### src/rtl/multicycle_control.sv
// Multi-cycle sequencer for the RISC-V datapath: steps each instruction through
// FETCH/DECODE/EXEC/MEM/WB over one shared memory port and counts retirements.
module multicycle_control #(
    parameter int CNT_W = 32
) (
    input  logic             clk,
    input  logic             rst_n,
    input  logic [6:0]       instr_opcode,
    input  logic [2:0]       funct3,
    input  logic             EQ,
    input  logic             mem_ready,
    output logic             mem_req,
    output logic             mem_we,
    output logic             addr_src,
    output logic             ir_we,
    output logic             pc_we,
    output logic             pc_src,
    output logic             reg_we,
    output logic [2:0]       alu_ctrl,
    output logic             alu_src,
    output logic [1:0]       imm_src,
    output logic             result_src,
    output logic             illegal,
    output logic [CNT_W-1:0] retired
);

    typedef enum logic [2:0] {
        FETCH  = 3'd0,
        DECODE = 3'd1,
        EXEC   = 3'd2,
        MEM    = 3'd3,
        WB     = 3'd4,
        TRAP   = 3'd5
    } state_t;

    localparam logic [6:0] OPC_OP_IMM = 7'b0010011;
    localparam logic [6:0] OPC_OP     = 7'b0110011;
    localparam logic [6:0] OPC_LOAD   = 7'b0000011;
    localparam logic [6:0] OPC_STORE  = 7'b0100011;
    localparam logic [6:0] OPC_BRANCH = 7'b1100011;

    state_t           state;
    logic             illegal_q;
    logic [CNT_W-1:0] retired_q;

    logic is_alu, is_op_imm, is_load, is_store, is_branch;
    logic legal, taken;
    logic [2:0] alu_fn;

    assign is_op_imm = (instr_opcode == OPC_OP_IMM);
    assign is_alu    = is_op_imm || (instr_opcode == OPC_OP);
    assign is_load   = (instr_opcode == OPC_LOAD);
    assign is_store  = (instr_opcode == OPC_STORE);
    assign is_branch = (instr_opcode == OPC_BRANCH);

    // Only BEQ and BNE are implemented; other branch flavours trap.
    assign legal = is_alu || is_load || is_store ||
                   (is_branch && (funct3 == 3'b000 || funct3 == 3'b001));
    assign taken = ((funct3 == 3'b000) && EQ) || ((funct3 == 3'b001) && !EQ);

    always_comb begin
        case (funct3)
            3'b111:  alu_fn = 3'b010;
            3'b110:  alu_fn = 3'b011;
            default: alu_fn = 3'b000;
        endcase
    end

    // NOTE: sequential state uses <= so every register samples pre-edge values.
    always_ff @(posedge clk) begin
        if (!rst_n) begin
            state     <= FETCH;
            illegal_q <= 1'b0;
            retired_q <= '0;
        end else begin
            case (state)
                FETCH: begin
                    if (mem_ready) state <= DECODE;
                end
                DECODE: begin
                    if (legal) begin
                        state <= EXEC;
                    end else begin
                        state     <= TRAP;
                        illegal_q <= 1'b1;
                    end
                end
                EXEC: begin
                    if (is_load || is_store) begin
                        state <= MEM;
                    end else if (is_branch) begin
                        state     <= FETCH;
                        retired_q <= retired_q + CNT_W'(1);
                    end else begin
                        state <= WB;
                    end
                end
                MEM: begin
                    if (mem_ready) begin
                        if (is_store) begin
                            state     <= FETCH;
                            retired_q <= retired_q + CNT_W'(1);
                        end else begin
                            state <= WB;
                        end
                    end
                end
                WB: begin
                    state     <= FETCH;
                    retired_q <= retired_q + CNT_W'(1);
                end
                TRAP:    state <= TRAP;
                default: state <= FETCH;
            endcase
        end
    end

    // NOTE: every output gets a default first so no path can infer a latch.
    always_comb begin
        mem_req    = 1'b0;
        mem_we     = 1'b0;
        addr_src   = 1'b0;
        ir_we      = 1'b0;
        pc_we      = 1'b0;
        pc_src     = 1'b0;
        reg_we     = 1'b0;
        alu_ctrl   = 3'b000;
        alu_src    = 1'b0;
        imm_src    = 2'b00;
        result_src = 1'b0;
        illegal    = 1'b0;
        retired    = '0;
        // Reset masks everything, so an abandoned handshake cannot fire an enable.
        if (rst_n) begin
            illegal = illegal_q;
            retired = retired_q;
            case (state)
                FETCH: begin
                    mem_req = 1'b1;
                    ir_we   = mem_ready;
                    pc_we   = mem_ready;
                end
                EXEC: begin
                    if (is_alu) begin
                        alu_ctrl = alu_fn;
                        alu_src  = is_op_imm;
                    end else if (is_load) begin
                        alu_src = 1'b1;
                    end else if (is_store) begin
                        alu_src = 1'b1;
                        imm_src = 2'b01;
                    end else if (is_branch) begin
                        alu_ctrl = 3'b111;
                        imm_src  = 2'b10;
                        pc_we    = taken;
                        pc_src   = taken;
                    end
                end
                MEM: begin
                    mem_req  = 1'b1;
                    addr_src = 1'b1;
                    mem_we   = is_store;
                end
                WB: begin
                    reg_we     = 1'b1;
                    result_src = is_load;
                end
                default: ;
            endcase
        end
    end

endmodule

### config.mk
export PLATFORM = ihp-sg13g2
export DESIGN_NAME = multicycle_control
export DESIGN_NICKNAME = d
export VERILOG_FILES = /design/src/rtl/multicycle_control.sv
export SDC_FILE = /design/constraint.sdc
export NUM_CORES = 1
export LEC_CHECK = 0
export ABC_AREA = 1
export BUFFER_PORTS_ARGS = -buffer_cell sg13g2_buf_2
export CORE_AREA = 18 18 107 110
export CTS_BUF_LIST = sg13g2_buf_4 sg13g2_buf_8
export DETAILED_ROUTE_END_ITERATION = 12
export DIE_AREA = 0 0 125 128
export PLACE_DENSITY = 0.81
export SLEW_MARGIN = 15
export SYNTH_ARGS = -nofsm -noshare
export SYNTH_HDL_FRONTEND = slang
export SYNTH_SLANG_ARGS = --single-unit
### constraint.sdc
create_clock -name clk -period 2.99 [get_ports clk]
set_input_delay 0.598 -clock clk [delete_from_list [all_inputs] [get_ports clk]]
set_output_delay 0.598 -clock clk [all_outputs]
set_load 0.005 [all_outputs]
Yosys cells after proc, flatten, opt, wreduce, memory -nomap -nowiden
Cells that the tools add are included.
Word-level totals
  flip-flop bits (word level): 36
  input port bits: 14
  output and inout port bits: 47
Operators by class
  add/sub/neg operators: 1
  equal/unequal tests: 18
  muxes and demuxes: 52
  bitwise gates (word level): 1
  reduce and logical (&&, ||, !) cells: 18
Operators with widths (count)
  $mux 32: 5
  $pmux 32 s3: 1
  $mux 3: 12
  $add 32x1->32 const B: 1
  $mux 1: 25
  $pmux 3 s5: 1
  $eq 7x6->1 const B: 2
  $eq 3x3->1 const B: 4
  $mux 2: 6
  $ne 2x2->1 const B: 5
  $eq 7x2->1 const B: 1
  $eq 7x5->1 const B: 1
  $eq 7x7->1 const B: 1
  $logic_or 1x1->1: 7
  $eq 3x1->1 const B: 2
  $eq 3x2->1 const B: 2
  $logic_not 3->1: 2
  $reduce_and 5->1: 1
  $pmux 2 s2: 1
  $reduce_and 2->1: 2
  $logic_and 1x1->1: 3
  $reduce_bool 3->1: 1
  $pmux 1 s2: 1
  $reduce_or 2->1: 1
  2 further kinds: 2

Depth between registers and ports, before layout
Gate-level depths: netlist (run 1).
  depth after elaboration: 9
  depth in mapped cells: 24
  depth with buffers taken out: 24

Worst setup path after synthesis (run 1)
OpenSTA, ideal clock, no wires.
  kind: input to register
  from: input instr_opcode[2]
  to: register retired_q[20]
  setup time: 126 ps
  arrival time: 2106 ps
  required time: 2864 ps
  setup slack: 758 ps
  stages: 24
  buffers on the path: 0
  cells stage by stage: nor2_2 > nand3_1 > nor2_2 > inv_2 > nor2_2 > inv_2 > nor2_2 > nor2_1 > inv_2 > nand2_2 > nor2_2 > inv_2 > nor3_2 > nand2_1 > nor2_2 > nand2_2 > nor2b_2 > and3_1 > nand2_2 > nor2b_2 > nand2_2 > nor2_2 > nor2_1 > nor3_2
Between the ends
  longest elaborated chain between the ends: 4
  elaborated cells on any way between the ends: 8
  those cells by class: eq/ne: 6; reduce/logical: 2
RTL lines
  from (decl): RTL line 8  | input logic [6:0] instr_opcode,
  $eq 7x2->1 / $eq 7x6->1 (equally long branches): RTL line 52, 53
  $logic_or 1x1->1: RTL line 89  | if (is_load || is_store) begin
  $ne 2x2->1 (no source line)
  $reduce_and 5->1 (no source line) *
  to (signal assigned): RTL line 93  | retired_q <= retired_q + CNT_W'(1);
  to (signal assigned): RTL line 102  | retired_q <= retired_q + CNT_W'(1);
  to (signal assigned): RTL line 110  | retired_q <= retired_q + CNT_W'(1);
  to (decl): RTL line 44  | logic [CNT_W-1:0] retired_q;
Mark *: on every way between the ends. The rest lies on a longest branch, timed or not.
A chain may end at the register's enable or synchronous reset.

Worst setup path in the final report (run 1)
Ends and elaborated chain as after synthesis.

==> implementation parameters, run 1 <==
Parameter                              Value

Global routing
  Leftover overflow at the end of global routing    0
  Largest net degree at the start of global routing    9
  Via count of the first global-routing pass    2218
  Total global-route track usage    7.10%
  Initial antenna violation count    0
  Global-route wire length before repair    12800 um

Critical path
  Crit. path cell count    25
  Crit path buffers/inverters    5
  Family with the most delay on the worst path    simple AND/OR/NAND/NOR gates
  Largest stage delay, worst path    0.13 ns
  Crit path capture    retired_q[20]
  Critical Path AT    2.37 ns
  Startpoint of the worst register-to-register path    retired_q[0]
  Slowest-stage cell, CP    and3_1
  Maximum fanout along the worst path    7
  Sort of element at the start of the critical path    input port
  Worst setup path class    input port to register
  Crit path top cell by count    nor2_2
  Source of the critical timing path    instr_opcode[2]
  Reg2Reg Capture Point    retired_q[31]
  Category of the worst setup path capture point    register
  Worst setup slack for register-to-register paths    0.80 ns
  Data required time at the worst endpoint    3.09 ns
  Count of cells along the worst register-to-register path    14

Clocking
  H-tree lvl count    3
  Clock latency reported for the late side of the worst-skew pair    0.23 ns
  Post-CTS setup-driven buffer insertion count    0
  Number of buffers on the longest clock path    2
  Clk pin slew, worst setup/hold paths    0.04 ns
  TritonCTS buffer count    9
  Post-cts resize count    0
  Count of clock tree sinks    36
  Hold-fix buffer count after cts    0
  TritonCTS clock tree    built
  CTS root buf    buf_4

Synthesis
  Number of library cell types mapped by synthesis    25
  Largest cells by area after synthesis    dfrbpq_1 (42%), nand2_1 (12%), inv_1 (8.5%), nor2_1 (7.2%), nor3_1 (6.4%)
  Commonest cells in the netlist    nand2_1 (72), inv_1 (66), nor2_1 (42)
  Most frequently used cell type in the post-synthesis netlist    nand2_1
  Synthesized area per cell    12.4 um^2
  Cell area after synthesis    0.00425 mm^2
  Post-synthesis sequential area ratio    41.5%
  Ys flop type    dfrbpq_1
  Gate count after technology mapping    343
  Largest area contributor in the synthesized netlist    dfrbpq_1
  Number of flip-flops and latches in the synthesized netlist    36
  Synth top area share    41.5%
  Yosys synthesis warning count    1

Run status
  Result of the run    completed

Placement
  Post-DP HPWL    6620 um
  Port Buffer Count    60
  RD Place Congestion    0.579

Floorplan
  Die outline width    125 um
  Full die area    0.0160 mm^2
  Initial core utilization    53.0%
  Boundary pin count    61
  Chip Height    128 um
  CORE AREA    0.00801 mm^2
  Tapcells    0
  Number of placement rows    24

Timing
  Setup TNS    0 ns
  Count of final max-slew check failures    0
  Crit path time final    2.27 ns
  Setup Skew    0.00446 ns
  Final hold slack    0.298 ns
  RSZ-0062 raised after global routing    false
  Max-slew headroom at the worst pin    89.3%
  Peak Freq    441 MHz
  Final Hold Vio Count    0
  Pins over their fanout limit    0
  Worst-margin pin slew    0.268 ns
  Final number of setup-violating endpoints    0
  Fraction of the cycle the final worst path needs    75.8%

Power and ir drop
  Design Power    943 uW
  Max rail drop VDD    0.00157 V
  Cell Pwr Density    180 mW/mm^2
  Standby leakage power    189 nW

Drt
  ANT nets after route    0
  Post-DR vias/cell    4.93
  First DRT Iteration DRCs    109
  Total vias in the final route    2241
  Total DRC errors in the routed layout    0
  Per-cell routed wire length    17.5 um
  Total Routed Length    7970 um
  1st-pass router iterations    4

Hold path
  Type of the worst min-delay path    register to register
  Hold Path Origin    illegal_q

Final layout
  Share of cells above drive strength 1    21.1%
  Area growth, synth to finish    23.1%
  Diodes inserted    0
  Net total in the final layout    467

Job
  # Max-Cap Violations    0
==> state kept, by name, summed over array words and instances (netlist names) <==
register and count:
illegal_q 1, retired_q 32, state 3
==> stage by stage <==
step	util (%)	setup WS (ns)	instances	cell area, um^2
floorplan	-	0.758	378	4500
global placement	63.4	0.560	442	5080
detailed placement	63.4	0.499	442	5080
CTS	65.3	0.737	455	5230
global route	65.3	0.500	455	5230
finish	65.3	0.724	455	5230
==> area by class of cell <==
| type | count | area, um^2 |
|---|---|---|
| inverters | 70 | 388 |
| clock inverters | 4 | 21.8 |
| tie cells | 36 | 261 |
| repair buffers | 75 | 653 |
| fillers | 450 | 2780 |
| multi-input cells | 225 | 2010 |
| flip-flops and latches | 36 | 1760 |
| clock buffers | 9 | 131 |
==> layout by cell type, fill, tap and decap left out, types with 2 or more instances in the layout <==
cell type | netlist | routed
nand2_1 | 72 | 72
inv_1 | 66 | 70
buf_2 | 0 | 60
nor2_1 | 42 | 42
dfrbpq_1 | 36 | 36
tiehi | 1 | 36
nor3_1 | 30 | 30
a21oi_1 | 19 | 19
buf_1 | 11 | 15
nand4_1 | 9 | 9
buf_4 | 0 | 9
nor2_2 | 8 | 8
nor2b_1 | 6 | 6
nor3_2 | 6 | 6
nand3_1 | 4 | 4
inv_2 | 4 | 4
xor2_1 | 4 | 4
nand2_2 | 4 | 4
and2_1 | 4 | 4
xnor2_1 | 4 | 4
nor4_2 | 3 | 3
o21ai_1 | 3 | 3
nand2b_1 | 2 | 2
nor2b_2 | 2 | 2
==> layer usage <==
layer	track usage [%]	vias to the layer above	wire length, um
Metal2	19.1	941	4340
Metal4	0.122	0	174
Metal3	10.5	27	3450
Metal1	-	1273	-
Metal5	0	-	0
==> tightest hold or removal path: stages (launching register included) <==
cell      delay [ns]
dfrbpq_1        0.17
nand2_1         0.05
o21ai_1         0.04
==> kinds of logic after synthesis <==
| logic type | count (synthesis) | share of synthesized area [%] |
|---|---|---|
| buffers and inverters | 81 | 11.0 |
| xor gates and xnor gates | 8 | 2.73 |
| AOI/OAI and AO/OA | 22 | 4.70 |
| and+or+nand+nor | 195 | 39.9 |
| other | 1 | 0.171 |
| DFF | 36 | 41.5 |
==> where the power goes <==
group / internal, mW / switching, mW
sequential: 0.658 / 0.00301
clock: 0.114 / 0.112
combinational: 0.0198 / 0.0364
==> worst min-delay path by stage <==
stage | end | slack [ns] | cells after the start
global route | illegal_q | 0.31 | 2
global placement | illegal_q | 0.29 | 2
CTS | illegal_q | 0.30 | 2
floorplan | illegal_q | 0.26 | 2
finish | illegal_q | 0.30 | 2
detailed placement | illegal_q | 0.29 | 2
No activity file was read; power rests on OpenSTA's default activity.
==> run 2, diff against run 1 <==
==> constraint.sdc (replaced) <==
create_clock -name clk -period 2.1 [get_ports clk]
set_input_delay 0.42 -clock clk [delete_from_list [all_inputs] [get_ports clk]]
set_output_delay 0.42 -clock clk [all_outputs]
set_load 0.005 [all_outputs]
==> run 2 against run 1 <==
  * Design area increased by 6.2%
  * Register-to-register slack got worse by 0.76 ns
  * Setup slack got worse by 0.69 ns
  * Clock-buffer cell count unchanged
==> implementation parameters, run 2 (synthesis results as in run 1) <==
Parameter                              Value

Run status
  Result of the run    completed

Global routing
  Via count of the first global-routing pass    2314 (+4.3%)
  Leftover overflow at the end of global routing    0 (unchanged)
  Largest net degree at the start of global routing    9 (unchanged)
  Initial antenna violation count    0 (unchanged)
  Total global-route track usage    7.15% (+0.052 points)
  Global-route wire length before repair    13100 um (+2.6%)

Clocking
  Hold-fix buffer count after cts    0 (unchanged)
  TritonCTS clock tree    built
  Number of buffers on the longest clock path    2 (unchanged)
  H-tree lvl count    3 (unchanged)
  Clock latency reported for the late side of the worst-skew pair    0.22 ns (about the same)
  TritonCTS buffer count    9 (unchanged)
  CTS root buf    buf_4
  Count of clock tree sinks    36 (unchanged)
  Clk pin slew, worst setup/hold paths    0.04 ns (about the same)

Power and ir drop
  Cell Pwr Density    244 mW/mm^2 (+35%)
  Part of the power in combinational logic    6.2% (+0.2 points)
  Switching fraction of total power    16.5% (+0.46 points)
  Part of the total power dissipated in the clock network    24.2% (+0.3 points)
  Power share of the sequential group    69.6% (-0.5 points)
  Internal power    1.13 mW (+43%)
  Switching power summed over all nets    223 uW (+48%)
  Standby leakage power    175 nW (-7.5%)
  Max rail drop VDD    0.00213 V (+36%)

Drt
  Total vias in the final route    2394 (+6.8%)
  Post-DR vias/cell    4.89 (-0.80%)
  ANT nets after route    0 (unchanged)
  Per-cell routed wire length    17.2 um (-1.5%)
  Total DRC errors in the routed layout    0 (unchanged)
  1st-pass router iterations    4 (unchanged)
  Total Routed Length    8450 um (+6.0%)
  First DRT Iteration DRCs    103 (-5.5%)

Timing
  Final Hold Vio Count    0 (unchanged)
  RSZ-0062 raised after global routing    true
  Peak Freq    485 MHz
  Final number of setup-violating endpoints    0 (unchanged)
  Pins over their fanout limit    0 (unchanged)
  Fraction of the cycle the final worst path needs    98.2%
  Max-slew headroom at the worst pin    92.3% (+3.0 points)
  Crit path time final    2.06 ns
  Setup Skew    0.00647 ns (+0.00201 ns)
  Worst-margin pin slew    0.193 ns (-0.0748 ns)
  Count of final max-slew check failures    0 (unchanged)
  Slack of the critical path    0.0387 ns (-0.685 ns)

Floorplan
  Boundary pin count    61 (unchanged)
  Initial core utilization    53.0% (unchanged)
  Tapcells    0 (unchanged)
  Full die area    0.0160 mm^2 (unchanged)
  Number of placement rows    24 (unchanged)
  Chip Height    128 um (unchanged)
  Die outline width    125 um (unchanged)
  CORE AREA    0.00801 mm^2 (unchanged)

Critical path
  Data required time at the worst endpoint    2.20 ns (-0.89 ns)
  Reg2Reg Capture Point    retired_q[29]
  Worst setup slack for register-to-register paths    0.04 ns (-0.76 ns)
  Worst setup path class    register to register
  Critical Path AT    2.16 ns (-0.21 ns)
  Count of cells along the worst register-to-register path    15 (+1)
  Sort of element at the start of the critical path    register
  Source of the critical timing path    retired_q[6]
  Startpoint of the worst register-to-register path    retired_q[6]
  Category of the worst setup path capture point    register
  Maximum fanout along the worst path    4 (-3)

Final layout
  Commonest non-fill, non-tap cells in the layout    inv_1 (69), nand2_1 (67), buf_2 (63), buf_1 (47), nor2_1 (39)
  Diodes inserted    0 (unchanged)
  Area growth, synth to finish    30.7%
  Share of cells above drive strength 1    24.3% (+3.2 points)
  Layout fillers    423 (-6.0%)
  Net total in the final layout    502 (+7.5%)
  Top Registers    retired_q (32), state (3), illegal_q (1)
  Max reg flops    32 (unchanged)
  Post-Layout Cell Count    490 (+7.7%)
  Register with the highest flop count    retired_q
  Area used by multi-input combinational logic    0.00206 mm^2 (+2.5%)
  Finished layout cell area    0.00556 mm^2 (+6.2%)
  Leading cell type in the layout, fill and taps excluded    inv_1
  Seq. cell area    0.00178 mm^2 (+0.82%)

Placement
  RD Place Congestion    0.571 (-1.4%)
  Post-DP HPWL    6670 um (+0.76%)
  Cell count after placement    465 (+5.2%)
  Worst Setup Slack post-DPL    -0.0473 ns (-0.547 ns)
  Port Buffer Count    60 (unchanged)
  Placed inst area    0.00525 mm^2 (+3.4%)

Hold path
  Type of the worst min-delay path    register to register
  Hold Path Origin    illegal_q
  Number of cells on the worst hold path    2 (unchanged)
  Terminating pin of the worst hold path    illegal_q

Job
  # Max-Cap Violations    0 (unchanged)
## run 2: final cells by class
class | instances | area share, %
flip-flops and latches | 36 | 32.0
multi-input cells | 225 | 37.1
clock buffers | 9 | 2.35
clock inverters | 4 | 0.392
tie cells | 36 | 4.70
repair buffers | 110 | 16.4
inverters | 70 | 7.02
## run 2: worst max-delay path by stage
stage / cells after the start / endpoint
after detailed placement: 25 / retired_q[20]
final: 15 / retired_q[29]
after floorplan: 24 / retired_q[20]
after global routing: 15 / retired_q[30]
after CTS: 16 / retired_q[31]
after global placement: 25 / retired_q[20]
## run 2: what timing repair did
action                                  in CTS  in global routing
gates resized for setup                      0                 21
setup buffers                                0                 13
endpoints found under the setup margin       0                 10
## run 2: routing by layer
metal,track usage [%],vias to the layer above,routed length (um),part of all wire (%)
Metal1,-,1337,-,-
Metal5,0,-,0,0
Metal4,0,0,177,2.1
Metal3,10.9,47,3610,43
Metal2,18.8,1010,4670,55
## run 2: worst max-delay path, stage by stage (launching register included)
cell	delay (ns)
dfrbpq_2	0.20
nand2_2	0.06
nor2_2	0.08
nand3_1	0.12
nor3_2	0.11
nand4_1	0.10
nor3_1	0.13
nand4_1	0.14
buf_1	0.11
nor4_2	0.16
nand4_1	0.21
nor3_2	0.19
buf_1	0.11
xor2_1	0.10
nand2_1	0.06
a21oi_1	0.06
## run 2: power groups by stage
stage / logic, mW / registers [mW] / clock network (mW)
floorplan: 0.0490 / 0.951 / 0
global placement: 0.0795 / 0.952 / 0
detailed placement: 0.0818 / 0.952 / 0
CTS: 0.0820 / 0.940 / 0.334
global route: 0.0954 / 0.941 / 0.359
finish: 0.0844 / 0.942 / 0.327
## run 2: metrics by stage
step                total power [mW]  hold slack [ns]  util [%]  setup TNS [ns]
floorplan                       1.00            0.264         -               0
global placement                1.03            0.280      65.5               0
detailed placement              1.03            0.285      65.5          -0.129
CTS                             1.36            0.297      67.4               0
global route                    1.40            0.311      69.3          -0.657
finish                          1.35            0.295      69.3               0
==> run 3, diff against run 2 <==
--- a/config.mk
+++ b/config.mk
@@ -11,6 +11,7 @@
 export CTS_BUF_LIST = sg13g2_buf_4 sg13g2_buf_8
 export DETAILED_ROUTE_END_ITERATION = 12
 export DIE_AREA = 0 0 125 128
+export GPL_TIMING_DRIVEN = 0
 export PLACE_DENSITY = 0.81
 export SLEW_MARGIN = 15
 export SYNTH_ARGS = -nofsm -noshare
==> run 3 against run 2 <==
  * The run now ends with setup timing unresolved
  * Clock-buffer cell count unchanged
  * Via count up 7.8%
  * Setup slack got worse by 0.14 ns
  * Wire length up 11%
  * Worst hold slack got worse by 0.0019 ns
  * Die area stayed put
  * Non-clock buffer count is 30 higher
  * Register-to-register slack improved by 0.07 ns
  * Fmax down 6.5%
  * Critical path type is now input port to register
  * Critical endpoint is now retired_q[21]
  * Largest power group unchanged
  * Highest routed layer unchanged
==> implementation parameters, run 3 (synthesis results as in run 1) <==
Parameter                              Value

Power and ir drop
  Part of the total power dissipated in the clock network    23.8% (-0.4 points)
  Standby leakage power    167 nW (-4.6%)
  Max rail drop VDD    0.00334 V (+57%)
  Design Power    1.36 mW (+0.42%)
  Cell Pwr Density    233 mW/mm^2 (-4.4%)
  Switching fraction of total power    16.3% (-0.15 points)
  Internal power    1.14 mW (+0.61%)
  Switching power summed over all nets    222 uW (-0.51%)
  Part of the power in combinational logic    6.8% (+0.6 points)
  Power share of the sequential group    69.3% (-0.3 points)

Critical path
  Critical Path AT    2.29 ns (+0.13 ns)
  Data required time at the worst endpoint    2.19 ns (about the same)
  Maximum fanout along the worst path    4 (unchanged)
  Worst setup path class    input port to register
  Category of the worst setup path capture point    register
  Sort of element at the start of the critical path    input port

Clocking
  H-tree lvl count    3 (unchanged)
  CTS root buf    buf_4
  Count of clock tree sinks    36 (unchanged)
  Clock latency reported for the late side of the worst-skew pair    0.22 ns (about the same)
  TritonCTS buffer count    9 (unchanged)
  TritonCTS clock tree    built
  Number of buffers on the longest clock path    2 (unchanged)
  Clk pin slew, worst setup/hold paths    0.04 ns (about the same)

Drt
  Post-DR vias/cell    4.96 (+1.6%)
  Metal2 Wirelength    4900 um (+4.9%)
  Per-cell routed wire length    18.1 um (+4.9%)
  ANT nets after route    0 (unchanged)
  Total DRC errors in the routed layout    0 (unchanged)
  1st-pass router iterations    4 (unchanged)
  First DRT Iteration DRCs    175 (+70%)
  Routed wire length on Metal4    525 um (+200%)
  Detail Route Metal3 WL    3980 um (+11%)
  Total Routed Length    9400 um (+11%)
  Total vias in the final route    2581 (+7.8%)

Job
  # Max-Cap Violations    0 (unchanged)

Final layout
  Register with the highest flop count    retired_q
  Share of cells above drive strength 1    23.5% (-0.82 points)
  Area growth, synth to finish    37.4%
  Net total in the final layout    532 (+6.0%)
  Commonest non-fill, non-tap cells in the layout    buf_1 (75), nand2_1 (70), inv_1 (69), buf_2 (63), nor2_1 (39)
  Post-Layout Cell Count    520 (+6.1%)
  Leading cell type in the layout, fill and taps excluded    buf_1
  Final core utilization    72.9% (+3.5 points)
  Top Registers    retired_q (32), state (3), illegal_q (1)
  Max reg flops    32 (unchanged)
  Diodes inserted    0 (unchanged)
  Finished layout cell area    0.00584 mm^2 (+5.1%)

Placement
  Worst Setup Slack post-DPL    -0.372 ns (-0.325 ns)
  Placed inst area    0.00511 mm^2 (-2.6%)
  Port Buffer Count    59 (-1.7%)
  Post-DP HPWL    6530 um (-2.2%)
  Cell count after placement    447 (-3.9%)
  RD Place Congestion    0.577 (+1.1%)

Run status
  Violated checks    setup timing
  Result of the run    finished, violations left

Timing
  Final hold slack    0.293 ns (-0.00191 ns)
  Count of final max-slew check failures    0 (unchanged)
  Peak Freq    454 MHz (-6.5%)
  Final Hold Vio Count    0 (unchanged)
  Setup TNS    -0.388 ns (-0.388 ns)
  Pins over their fanout limit    0 (unchanged)
  Final number of setup-violating endpoints    7 (+7)
  RSZ-0062 raised after global routing    true
  Fraction of the cycle the final worst path needs    105% (+6.8 points)
  Setup Skew    0.00474 ns (-0.00173 ns)
  Worst-margin pin slew    0.205 ns (+0.0117 ns)
  Max-slew headroom at the worst pin    91.8% (-0.47 points)
  Crit path time final    2.20 ns (+0.142 ns)
  Slack of the critical path    -0.104 ns (-0.142 ns)

Floorplan
  Tapcells    0 (unchanged)
  Die outline width    125 um (unchanged)
  CORE AREA    0.00801 mm^2 (unchanged)
  Initial core utilization    53.0% (unchanged)
  Boundary pin count    61 (unchanged)
  Full die area    0.0160 mm^2 (unchanged)
  Number of placement rows    24 (unchanged)
  Chip Height    128 um (unchanged)

Global routing
  Initial antenna violation count    0 (unchanged)
  Total global-route track usage    7.32% (+0.17 points)
  Via count of the first global-routing pass    2319 (+0.22%)
  Leftover overflow at the end of global routing    0 (unchanged)
  Largest net degree at the start of global routing    9 (unchanged)
  Global-route wire length before repair    13300 um (+1.4%)

Hold path
  Type of the worst min-delay path    register to register
-- run 3: cell types whose count changed in the layout (fill, tap and decap cells not counted), sizes merged --
cell,delta
buf,+30
-- run 3: path summary, 6_finish.rpt --
path	endpoint	cells past startpoint	slack [ns]	from
max	retired_q[21]	20	-0.10	instr_opcode[3]
min reg2reg	illegal_q	2	0.29	illegal_q
min	illegal_q	2	0.29	illegal_q
max reg2reg	retired_q[21]	14	0.11	state[2]
-- run 3: worst max-delay path, stage by stage --
cell	delay, ns
buf_16	0.06
nor2_2	0.05
nand3_1	0.14
nor2_2	0.08
inv_2	0.05
nor2_2	0.07
inv_2	0.05
nor2_2	0.08
nor2_2	0.05
inv_2	0.04
nand2_2	0.07
buf_8	0.09
nor4_2	0.21
and2_2	0.16
nand3_1	0.11
nor3_2	0.14
nand4_1	0.14
nor3_2	0.14
nor2_1	0.07
nor3_1	0.08
-- run 3: repair_timing --
action,in CTS,in global routing
pin swaps,7,27
setup endpoints to repair,9,12
setup buffers,8,52
hold buffers,0,0
resized for setup,5,23
-- run 3: power by group through the flow --
stage                     registers [mW]  clock network (mW)  logic (mW)
after floorplan                    0.951                   0      0.0490
after global placement             0.952                   0      0.0758
after detailed placement           0.952                   0      0.0826
after CTS                          0.941               0.339      0.0853
after global routing               0.942               0.367       0.104
final                              0.942               0.324      0.0927
-- run 3: cell type report --
| class | instances | area [um^2] |
|---|---|---|
| sequential | 36 | 1780 |
| timing repair buffer | 129 | 1100 |
| tie | 36 | 261 |
| multi-input combinational | 225 | 2070 |
| buffer | 11 | 79.8 |
| clock inverter | 4 | 21.8 |
| inverter | 70 | 390 |
| clock buffer | 9 | 131 |
| fill | 381 | 2170 |
-- run 3: routing by layer --
metal	vias to the layer above	track usage (%)	part of all wire (%)
Metal1	1392	-	-
Metal4	0	0	5.6
Metal2	1096	18.1	52
Metal5	-	0	0
Metal3	93	12.0	42
